**src/rtl/sparc_decode_stage_if.sv**
```systemverilog
// Signal bundle for the SPARC decode stage: fetch input, execute-side output slot and writeback port.
// The master modport is the surrounding pipeline; the slave modport is the decode stage itself.
interface sparc_decode_stage_if;
    logic [31:0] DEC_instr_in;
    logic [31:0] DEC_PC_in;
    logic        DEC_valid_in;
    logic        DEC_ready_out;
    logic        DEC_ready_in;
    logic        DEC_valid_out;
    logic        DEC_flush_in;
    logic        DEC_wb_en_in;
    logic [4:0]  DEC_wb_rd_in;
    logic [31:0] DEC_wb_data_in;
    logic [31:0] DEC_valA_out;
    logic [31:0] DEC_valB_out;
    logic [1:0]  DEC_op_out;
    logic [2:0]  DEC_op2_out;
    logic [5:0]  DEC_op3_out;
    logic [4:0]  DEC_rd_out;
    logic        DEC_a_out;
    logic [3:0]  DEC_cond_out;
    logic        DEC_i_out;
    logic [12:0] DEC_simm13_out;
    logic [21:0] DEC_imm22_out;
    logic [29:0] DEC_disp30_out;
    logic [31:0] DEC_PC_out;

    modport master (
        output DEC_instr_in, DEC_PC_in, DEC_valid_in, DEC_ready_in, DEC_flush_in,
        output DEC_wb_en_in, DEC_wb_rd_in, DEC_wb_data_in,
        input  DEC_ready_out, DEC_valid_out, DEC_valA_out, DEC_valB_out,
        input  DEC_op_out, DEC_op2_out, DEC_op3_out, DEC_rd_out, DEC_a_out, DEC_cond_out,
        input  DEC_i_out, DEC_simm13_out, DEC_imm22_out, DEC_disp30_out, DEC_PC_out
    );

    modport slave (
        input  DEC_instr_in, DEC_PC_in, DEC_valid_in, DEC_ready_in, DEC_flush_in,
        input  DEC_wb_en_in, DEC_wb_rd_in, DEC_wb_data_in,
        output DEC_ready_out, DEC_valid_out, DEC_valA_out, DEC_valB_out,
        output DEC_op_out, DEC_op2_out, DEC_op3_out, DEC_rd_out, DEC_a_out, DEC_cond_out,
        output DEC_i_out, DEC_simm13_out, DEC_imm22_out, DEC_disp30_out, DEC_PC_out
    );
endinterface

```
**src/rtl/sparc_decode_stage.sv**
```systemverilog
// SPARC decode/operand-fetch stage: flat 32x32 register file with writeback bypass,
// format-field split and a single registered output slot under valid/ready with flush.
module sparc_decode_stage #(
    parameter int          NREGS    = 32,
    parameter logic [31:0] RESET_PC = 32'h0000_0000
) (
    input logic            DEC_clk_in,
    input logic            DEC_rst_n_in,
    sparc_decode_stage_if.slave dec
);

    logic [31:0] r_regs [NREGS];
    logic [31:0] r_instr;
    logic [31:0] r_pc;
    logic [31:0] r_valA;
    logic [31:0] r_valB;
    logic        r_valid;

    logic        w_ready;
    logic        w_accept;
    logic        w_consume;
    logic        w_wbWrite;
    logic [4:0]  w_rs1;
    logic [4:0]  w_rs2;
    logic [31:0] w_valA;
    logic [31:0] w_valB;

    assign w_ready   = !r_valid || dec.DEC_ready_in;
    assign w_accept  = dec.DEC_valid_in && w_ready && !dec.DEC_flush_in;
    assign w_consume = r_valid && dec.DEC_ready_in;
    assign w_wbWrite = dec.DEC_wb_en_in && (dec.DEC_wb_rd_in != 5'd0);
    assign w_rs1     = dec.DEC_instr_in[18:14];
    assign w_rs2     = dec.DEC_instr_in[4:0];

    // Operand read with same-cycle writeback bypass; r0 is hard-wired to zero.
    always_comb begin
        w_valA = r_regs[w_rs1];
        w_valB = r_regs[w_rs2];
        if (w_rs1 == 5'd0) begin
            w_valA = '0;
        end else if (w_wbWrite && (dec.DEC_wb_rd_in == w_rs1)) begin
            w_valA = dec.DEC_wb_data_in;
        end
        if (w_rs2 == 5'd0) begin
            w_valB = '0;
        end else if (w_wbWrite && (dec.DEC_wb_rd_in == w_rs2)) begin
            w_valB = dec.DEC_wb_data_in;
        end
    end

    always_ff @(posedge DEC_clk_in or negedge DEC_rst_n_in) begin
        if (!DEC_rst_n_in) begin
            for (int k = 0; k < NREGS; k++) begin
                r_regs[k] <= '0;
            end
        end else if (w_wbWrite) begin
            r_regs[dec.DEC_wb_rd_in] <= dec.DEC_wb_data_in;
        end
    end

    // Output slot: flush wins, otherwise load on accept, otherwise drain when consumed.
    always_ff @(posedge DEC_clk_in or negedge DEC_rst_n_in) begin
        if (!DEC_rst_n_in) begin
            r_valid <= 1'b0;
            r_instr <= '0;
            r_pc    <= RESET_PC;
            r_valA  <= '0;
            r_valB  <= '0;
        end else if (dec.DEC_flush_in) begin
            r_valid <= 1'b0;
        end else if (w_accept) begin
            r_valid <= 1'b1;
            r_instr <= dec.DEC_instr_in;
            r_pc    <= dec.DEC_PC_in;
            r_valA  <= w_valA;
            r_valB  <= w_valB;
        end else if (w_consume) begin
            r_valid <= 1'b0;
        end
    end

    assign dec.DEC_ready_out  = w_ready;
    assign dec.DEC_valid_out  = r_valid;
    assign dec.DEC_valA_out   = r_valA;
    assign dec.DEC_valB_out   = r_valB;
    assign dec.DEC_PC_out     = r_pc;
    assign dec.DEC_op_out     = r_instr[31:30];
    assign dec.DEC_op2_out    = r_instr[24:22];
    assign dec.DEC_op3_out    = r_instr[24:19];
    assign dec.DEC_rd_out     = r_instr[29:25];
    assign dec.DEC_a_out      = r_instr[29];
    assign dec.DEC_cond_out   = r_instr[28:25];
    assign dec.DEC_i_out      = r_instr[13];
    assign dec.DEC_simm13_out = r_instr[12:0];
    assign dec.DEC_imm22_out  = r_instr[21:0];
    assign dec.DEC_disp30_out = r_instr[29:0];

endmodule
```
**src/flat_wrapper.sv**
```systemverilog
// flat-port wrapper written by rule: the top's interface ports become plain ports
module sparc_decode_stage_flat 
#(
    parameter int          NREGS    = 32,
    parameter logic [31:0] RESET_PC = 32'h0000_0000
)
  (DEC_clk_in, DEC_rst_n_in, dec_DEC_instr_in, dec_DEC_PC_in, dec_DEC_valid_in, dec_DEC_ready_in, dec_DEC_flush_in, dec_DEC_wb_en_in, dec_DEC_wb_rd_in, dec_DEC_wb_data_in, dec_DEC_ready_out, dec_DEC_valid_out, dec_DEC_valA_out, dec_DEC_valB_out, dec_DEC_op_out, dec_DEC_op2_out, dec_DEC_op3_out, dec_DEC_rd_out, dec_DEC_a_out, dec_DEC_cond_out, dec_DEC_i_out, dec_DEC_simm13_out, dec_DEC_imm22_out, dec_DEC_disp30_out, dec_DEC_PC_out);
  sparc_decode_stage_if dec_i ();
  input logic DEC_clk_in;
  input logic DEC_rst_n_in;
  input wire logic [$bits(dec_i.DEC_instr_in)-1:0] dec_DEC_instr_in;
  input wire logic [$bits(dec_i.DEC_PC_in)-1:0] dec_DEC_PC_in;
  input wire logic [$bits(dec_i.DEC_valid_in)-1:0] dec_DEC_valid_in;
  input wire logic [$bits(dec_i.DEC_ready_in)-1:0] dec_DEC_ready_in;
  input wire logic [$bits(dec_i.DEC_flush_in)-1:0] dec_DEC_flush_in;
  input wire logic [$bits(dec_i.DEC_wb_en_in)-1:0] dec_DEC_wb_en_in;
  input wire logic [$bits(dec_i.DEC_wb_rd_in)-1:0] dec_DEC_wb_rd_in;
  input wire logic [$bits(dec_i.DEC_wb_data_in)-1:0] dec_DEC_wb_data_in;
  output wire logic [$bits(dec_i.DEC_ready_out)-1:0] dec_DEC_ready_out;
  output wire logic [$bits(dec_i.DEC_valid_out)-1:0] dec_DEC_valid_out;
  output wire logic [$bits(dec_i.DEC_valA_out)-1:0] dec_DEC_valA_out;
  output wire logic [$bits(dec_i.DEC_valB_out)-1:0] dec_DEC_valB_out;
  output wire logic [$bits(dec_i.DEC_op_out)-1:0] dec_DEC_op_out;
  output wire logic [$bits(dec_i.DEC_op2_out)-1:0] dec_DEC_op2_out;
  output wire logic [$bits(dec_i.DEC_op3_out)-1:0] dec_DEC_op3_out;
  output wire logic [$bits(dec_i.DEC_rd_out)-1:0] dec_DEC_rd_out;
  output wire logic [$bits(dec_i.DEC_a_out)-1:0] dec_DEC_a_out;
  output wire logic [$bits(dec_i.DEC_cond_out)-1:0] dec_DEC_cond_out;
  output wire logic [$bits(dec_i.DEC_i_out)-1:0] dec_DEC_i_out;
  output wire logic [$bits(dec_i.DEC_simm13_out)-1:0] dec_DEC_simm13_out;
  output wire logic [$bits(dec_i.DEC_imm22_out)-1:0] dec_DEC_imm22_out;
  output wire logic [$bits(dec_i.DEC_disp30_out)-1:0] dec_DEC_disp30_out;
  output wire logic [$bits(dec_i.DEC_PC_out)-1:0] dec_DEC_PC_out;
  assign dec_i.DEC_instr_in = dec_DEC_instr_in;
  assign dec_i.DEC_PC_in = dec_DEC_PC_in;
  assign dec_i.DEC_valid_in = dec_DEC_valid_in;
  assign dec_i.DEC_ready_in = dec_DEC_ready_in;
  assign dec_i.DEC_flush_in = dec_DEC_flush_in;
  assign dec_i.DEC_wb_en_in = dec_DEC_wb_en_in;
  assign dec_i.DEC_wb_rd_in = dec_DEC_wb_rd_in;
  assign dec_i.DEC_wb_data_in = dec_DEC_wb_data_in;
  assign dec_DEC_ready_out = dec_i.DEC_ready_out;
  assign dec_DEC_valid_out = dec_i.DEC_valid_out;
  assign dec_DEC_valA_out = dec_i.DEC_valA_out;
  assign dec_DEC_valB_out = dec_i.DEC_valB_out;
  assign dec_DEC_op_out = dec_i.DEC_op_out;
  assign dec_DEC_op2_out = dec_i.DEC_op2_out;
  assign dec_DEC_op3_out = dec_i.DEC_op3_out;
  assign dec_DEC_rd_out = dec_i.DEC_rd_out;
  assign dec_DEC_a_out = dec_i.DEC_a_out;
  assign dec_DEC_cond_out = dec_i.DEC_cond_out;
  assign dec_DEC_i_out = dec_i.DEC_i_out;
  assign dec_DEC_simm13_out = dec_i.DEC_simm13_out;
  assign dec_DEC_imm22_out = dec_i.DEC_imm22_out;
  assign dec_DEC_disp30_out = dec_i.DEC_disp30_out;
  assign dec_DEC_PC_out = dec_i.DEC_PC_out;
  sparc_decode_stage #(.NREGS(NREGS), .RESET_PC(RESET_PC)) u_core (.DEC_clk_in(DEC_clk_in), .DEC_rst_n_in(DEC_rst_n_in), .dec(dec_i));
endmodule
```
**config.mk**
```make
export PLATFORM = ihp-sg13g2
export DESIGN_NAME = sparc_decode_stage_flat
export DESIGN_NICKNAME = d
export VERILOG_FILES = /design/src/rtl/sparc_decode_stage_if.sv /design/src/rtl/sparc_decode_stage.sv /design/src/flat_wrapper.sv
export SDC_FILE = /design/constraint.sdc
export NUM_CORES = 2
export LEC_CHECK = 0
export BUFFER_PORTS_ARGS = -buffer_cell sg13g2_buf_2
export CORE_ASPECT_RATIO = 1.5
export CORE_MARGIN = 22
export CORE_UTILIZATION = 55
export CTS_CLUSTER_DIAMETER = 30
export CTS_CLUSTER_SIZE = 8
export DETAILED_ROUTE_END_ITERATION = 6
export GPL_TIMING_DRIVEN = 0
export MAX_ROUTING_LAYER = Metal4
export PLACE_DENSITY = 0.76
export SKIP_CTS_REPAIR_TIMING = 1
export SYNTH_ARGS = -nofsm -noshare
export SYNTH_HDL_FRONTEND = slang
export SYNTH_SLANG_ARGS = --single-unit
```
**constraint.sdc**
```tcl
create_clock -name DEC_clk_in -period 1.4 [get_ports DEC_clk_in]
set_input_delay 0.28 -clock DEC_clk_in [delete_from_list [all_inputs] [get_ports DEC_clk_in]]
set_output_delay 0.28 -clock DEC_clk_in [all_outputs]
set_load 0.01 [all_outputs]
```
==> out/metrics.cfg <==
[status]
status = finished, violations left
violations = design-rule violations, max-fanout violations, negative setup slack

[grt]
grt_pass1_vias = 47598
grt_max_degree = 17
grt_pass1_wl_um = 582300
grt.overflow.total = 0
grt_antenna_before_repair = 5
grt_usage_pct = 33.06

[detailed_routing]
vias = 57507
vias_per_cell = 9.578
drtPass1Iterations = 7
drc = 104
wire_per_inst_um = 81.46
dr.first_iter.drc_count = 10782
routed_wl_um = 489100
detail-route-antenna-nets = 0

[sta]
period_minus_slack_ps = 2252
setup_viol = 667
relSlewSlack_pct = 48.41
fin_hold_ws_ps = 175.4
timing.final.crit_share_pct = 160.9
rsz0062_at_grt = yes
drv_slew = 0
tightestPinTransition_ps = 1294
finalSetupTns_ps = -67610
finalHoldViolations = 0
drv_fanout = 1
fin_ws_ps = -852.0
finClkSkew_ps = 57.11
clock.fmax_ghz = 0.4440

[finish]
area_growth_pct = 31.61
drive_above_1_share_pct = 24.25
layout.cells.non_filler = 6004
final_nets = 5930
final_cell_area_sq_um = 144000

[logic_synthesis]
ys_ff_latch = 1121
synth.most_common_cell = mux2_1
synth_top_area_cell = dfrbpq_1
syn_avg_cell_area_sq_um = 24.89
synth_area_sq_um = 109400
synthCells = 4397
yosys-top-cells-area = dfrbpq_1, mux2_1, mux4_1
ys_seq_area_share_pct = 50.18
synth_cell_types = 40
synth_top_area_share_pct = 50.18
synthTopCellsByCount = mux2_1, dfrbpq_1, mux4_1
synth_warnings = 1
ys.flop_type = dfrbpq_1
synth_nets = 4504

[die]
core_area_sq_um = 198000
die_area_sq_um = 241000
io-pin-count = 292
row_count = 144
die-width_um = 408.2
taps = 0
start_util_pct = 55.26
die_h_um = 590.3

[place]
dp_slack_ps = -2850
place_congestion = 0.8137
place_hpwl_um = 344500
port_buffers = 243
dp.cells = 5243
dpl_cell_area_sq_um = 116000

[worst_setup_path]
critPathCaptureType = register
regToRegSetupSlack_ps = -670
arrival_ps = 2580
start_kind = input port
worst_ep_required_time_ps = 1730
cp_max_fo = 8
setup.worst_path.class = in2reg

[power_and_ir_drop]
leakagePower_nw = 5125
power.density_nw_per_um2 = 873.8
ir_drop_mv = 18.91

[clocking]
clk_latency_ps = 490
tritoncts = built
clkTransAtPathRegs_ps = 20
cts-root-buf = buf_16
cts.sinks = 1121
htree_levels = 6
cts_buffers = 314
cts_buffer_depth = 4

[worst_hold_path]
hold_path_class = in2reg

[job]
drv_cap = 0

## layout by cell type, fill, tap and decap left out, types with 20 or more instances in the layout
cell type      Yosys  layout
or2_1             53      52
nor4_2            12      29
buf_1            230     768
nand2b_1         115     111
inv_1             12      53
o21ai_1          191     191
a22oi_1          105     105
mux4_1           396     396
nor2_2             3      20
buf_8             56     176
buf_16            19     529
and2_1            26      24
buf_4             93     109
dlygate4sd3_1      0      61
nand3_1           36      36
inv_2              2      50
dfrbpq_2           0      22
buf_2            186     433
a221oi_1         102     102
inv_4              0      23
nand2_1           75      67
dfrbpq_1        1121    1099
nor3_1            27      24
mux2_1          1205    1198
a21oi_1           34      28
nor2_1           169     152
## kinds of logic after synthesis
| group | after synthesis | share of synthesized area [%] |
|---|---|---|
| mux | 1606 | 33.86 |
| compound gates | 439 | 4.340 |
| flops | 1121 | 50.18 |
| simple gates | 622 | 5.111 |
| xor+xnor | 10 | 0.1326 |
| buf+inv | 599 | 6.381 |
## stage by stage
| step | power [mW] | util, % |
|---|---|---|
| detailed placement | 68.93 | 58.59 |
| finish | 125.9 | 72.73 |
| global route | 126.8 | 72.73 |
| global placement | 70.13 | 56.38 |
| floorplan | 62.32 | - |
| CTS | 121.4 | 67.42 |
## cell type report
| class | count | area [sq um] |
|---|---|---|
| fillers | 6656 | 54000 |
| multi-input cells | 2677 | 47930 |
| repair buffers | 1117 | 14240 |
| inverters | 14 | 101.6 |
| clock buffers | 381 | 16690 |
| clock inverters | 112 | 800.2 |
| diodes | 4 | 21.77 |
| plain buffers | 578 | 9292 |
| flip-flops and latches | 1121 | 54960 |
## layer usage
layer | GRT usage [%] | up-vias | wire (um)
Metal1 | - | 20867 | -
Metal2 | 51.99 | 28601 | 179400
Metal3 | 35.65 | 8039 | 200200
Metal4 | 10.89 | 0 | 109500
Metal5 | - | - | 0
## power by group
part / internal (mW) / switching (mW)
logic: 8.62 / 8.36
registers: 51.4 / 3.93
clock network: 38.5 / 15.1
## worst paths after layout
path                                                to                         from  cells after the start
setup / recovery           u_core.dec.DEC_valB_out[12]          dec_DEC_instr_in[0]                     11
hold / removal                      u_core.r_regs[968]        dec_DEC_wb_data_in[8]                      2
setup reg to reg           u_core.dec.DEC_valB_out[12]           u_core.r_regs[652]                      5
hold reg to reg            u_core.dec.DEC_valA_out[29]  u_core.dec.DEC_valA_out[29]                      2
max in group asynchronous           u_core.r_regs[805]                 DEC_rst_n_in                      6
min in group asynchronous           u_core.r_regs[991]                 DEC_rst_n_in                      3
## sequential cells by signal, summed over array words and instances, names as in the netlist
name	flops
u_core.dec.DEC_valA_out	32
u_core.r_instr	32
u_core.dec.DEC_valB_out	32
u_core.r_regs	992
u_core.dec.DEC_PC_out	32
u_core.dec.DEC_valid_out	1
## critical path: stages
cell      delay [ps]
buf_16            50
buf_16            70
buf_16            90
buf_16            80
buf_16            90
buf_1            210
mux4_1           190
nand2b_1          90
a221oi_1         980
nor4_2           210
nand2b_1         140
(Power assumes the default switching activity.)
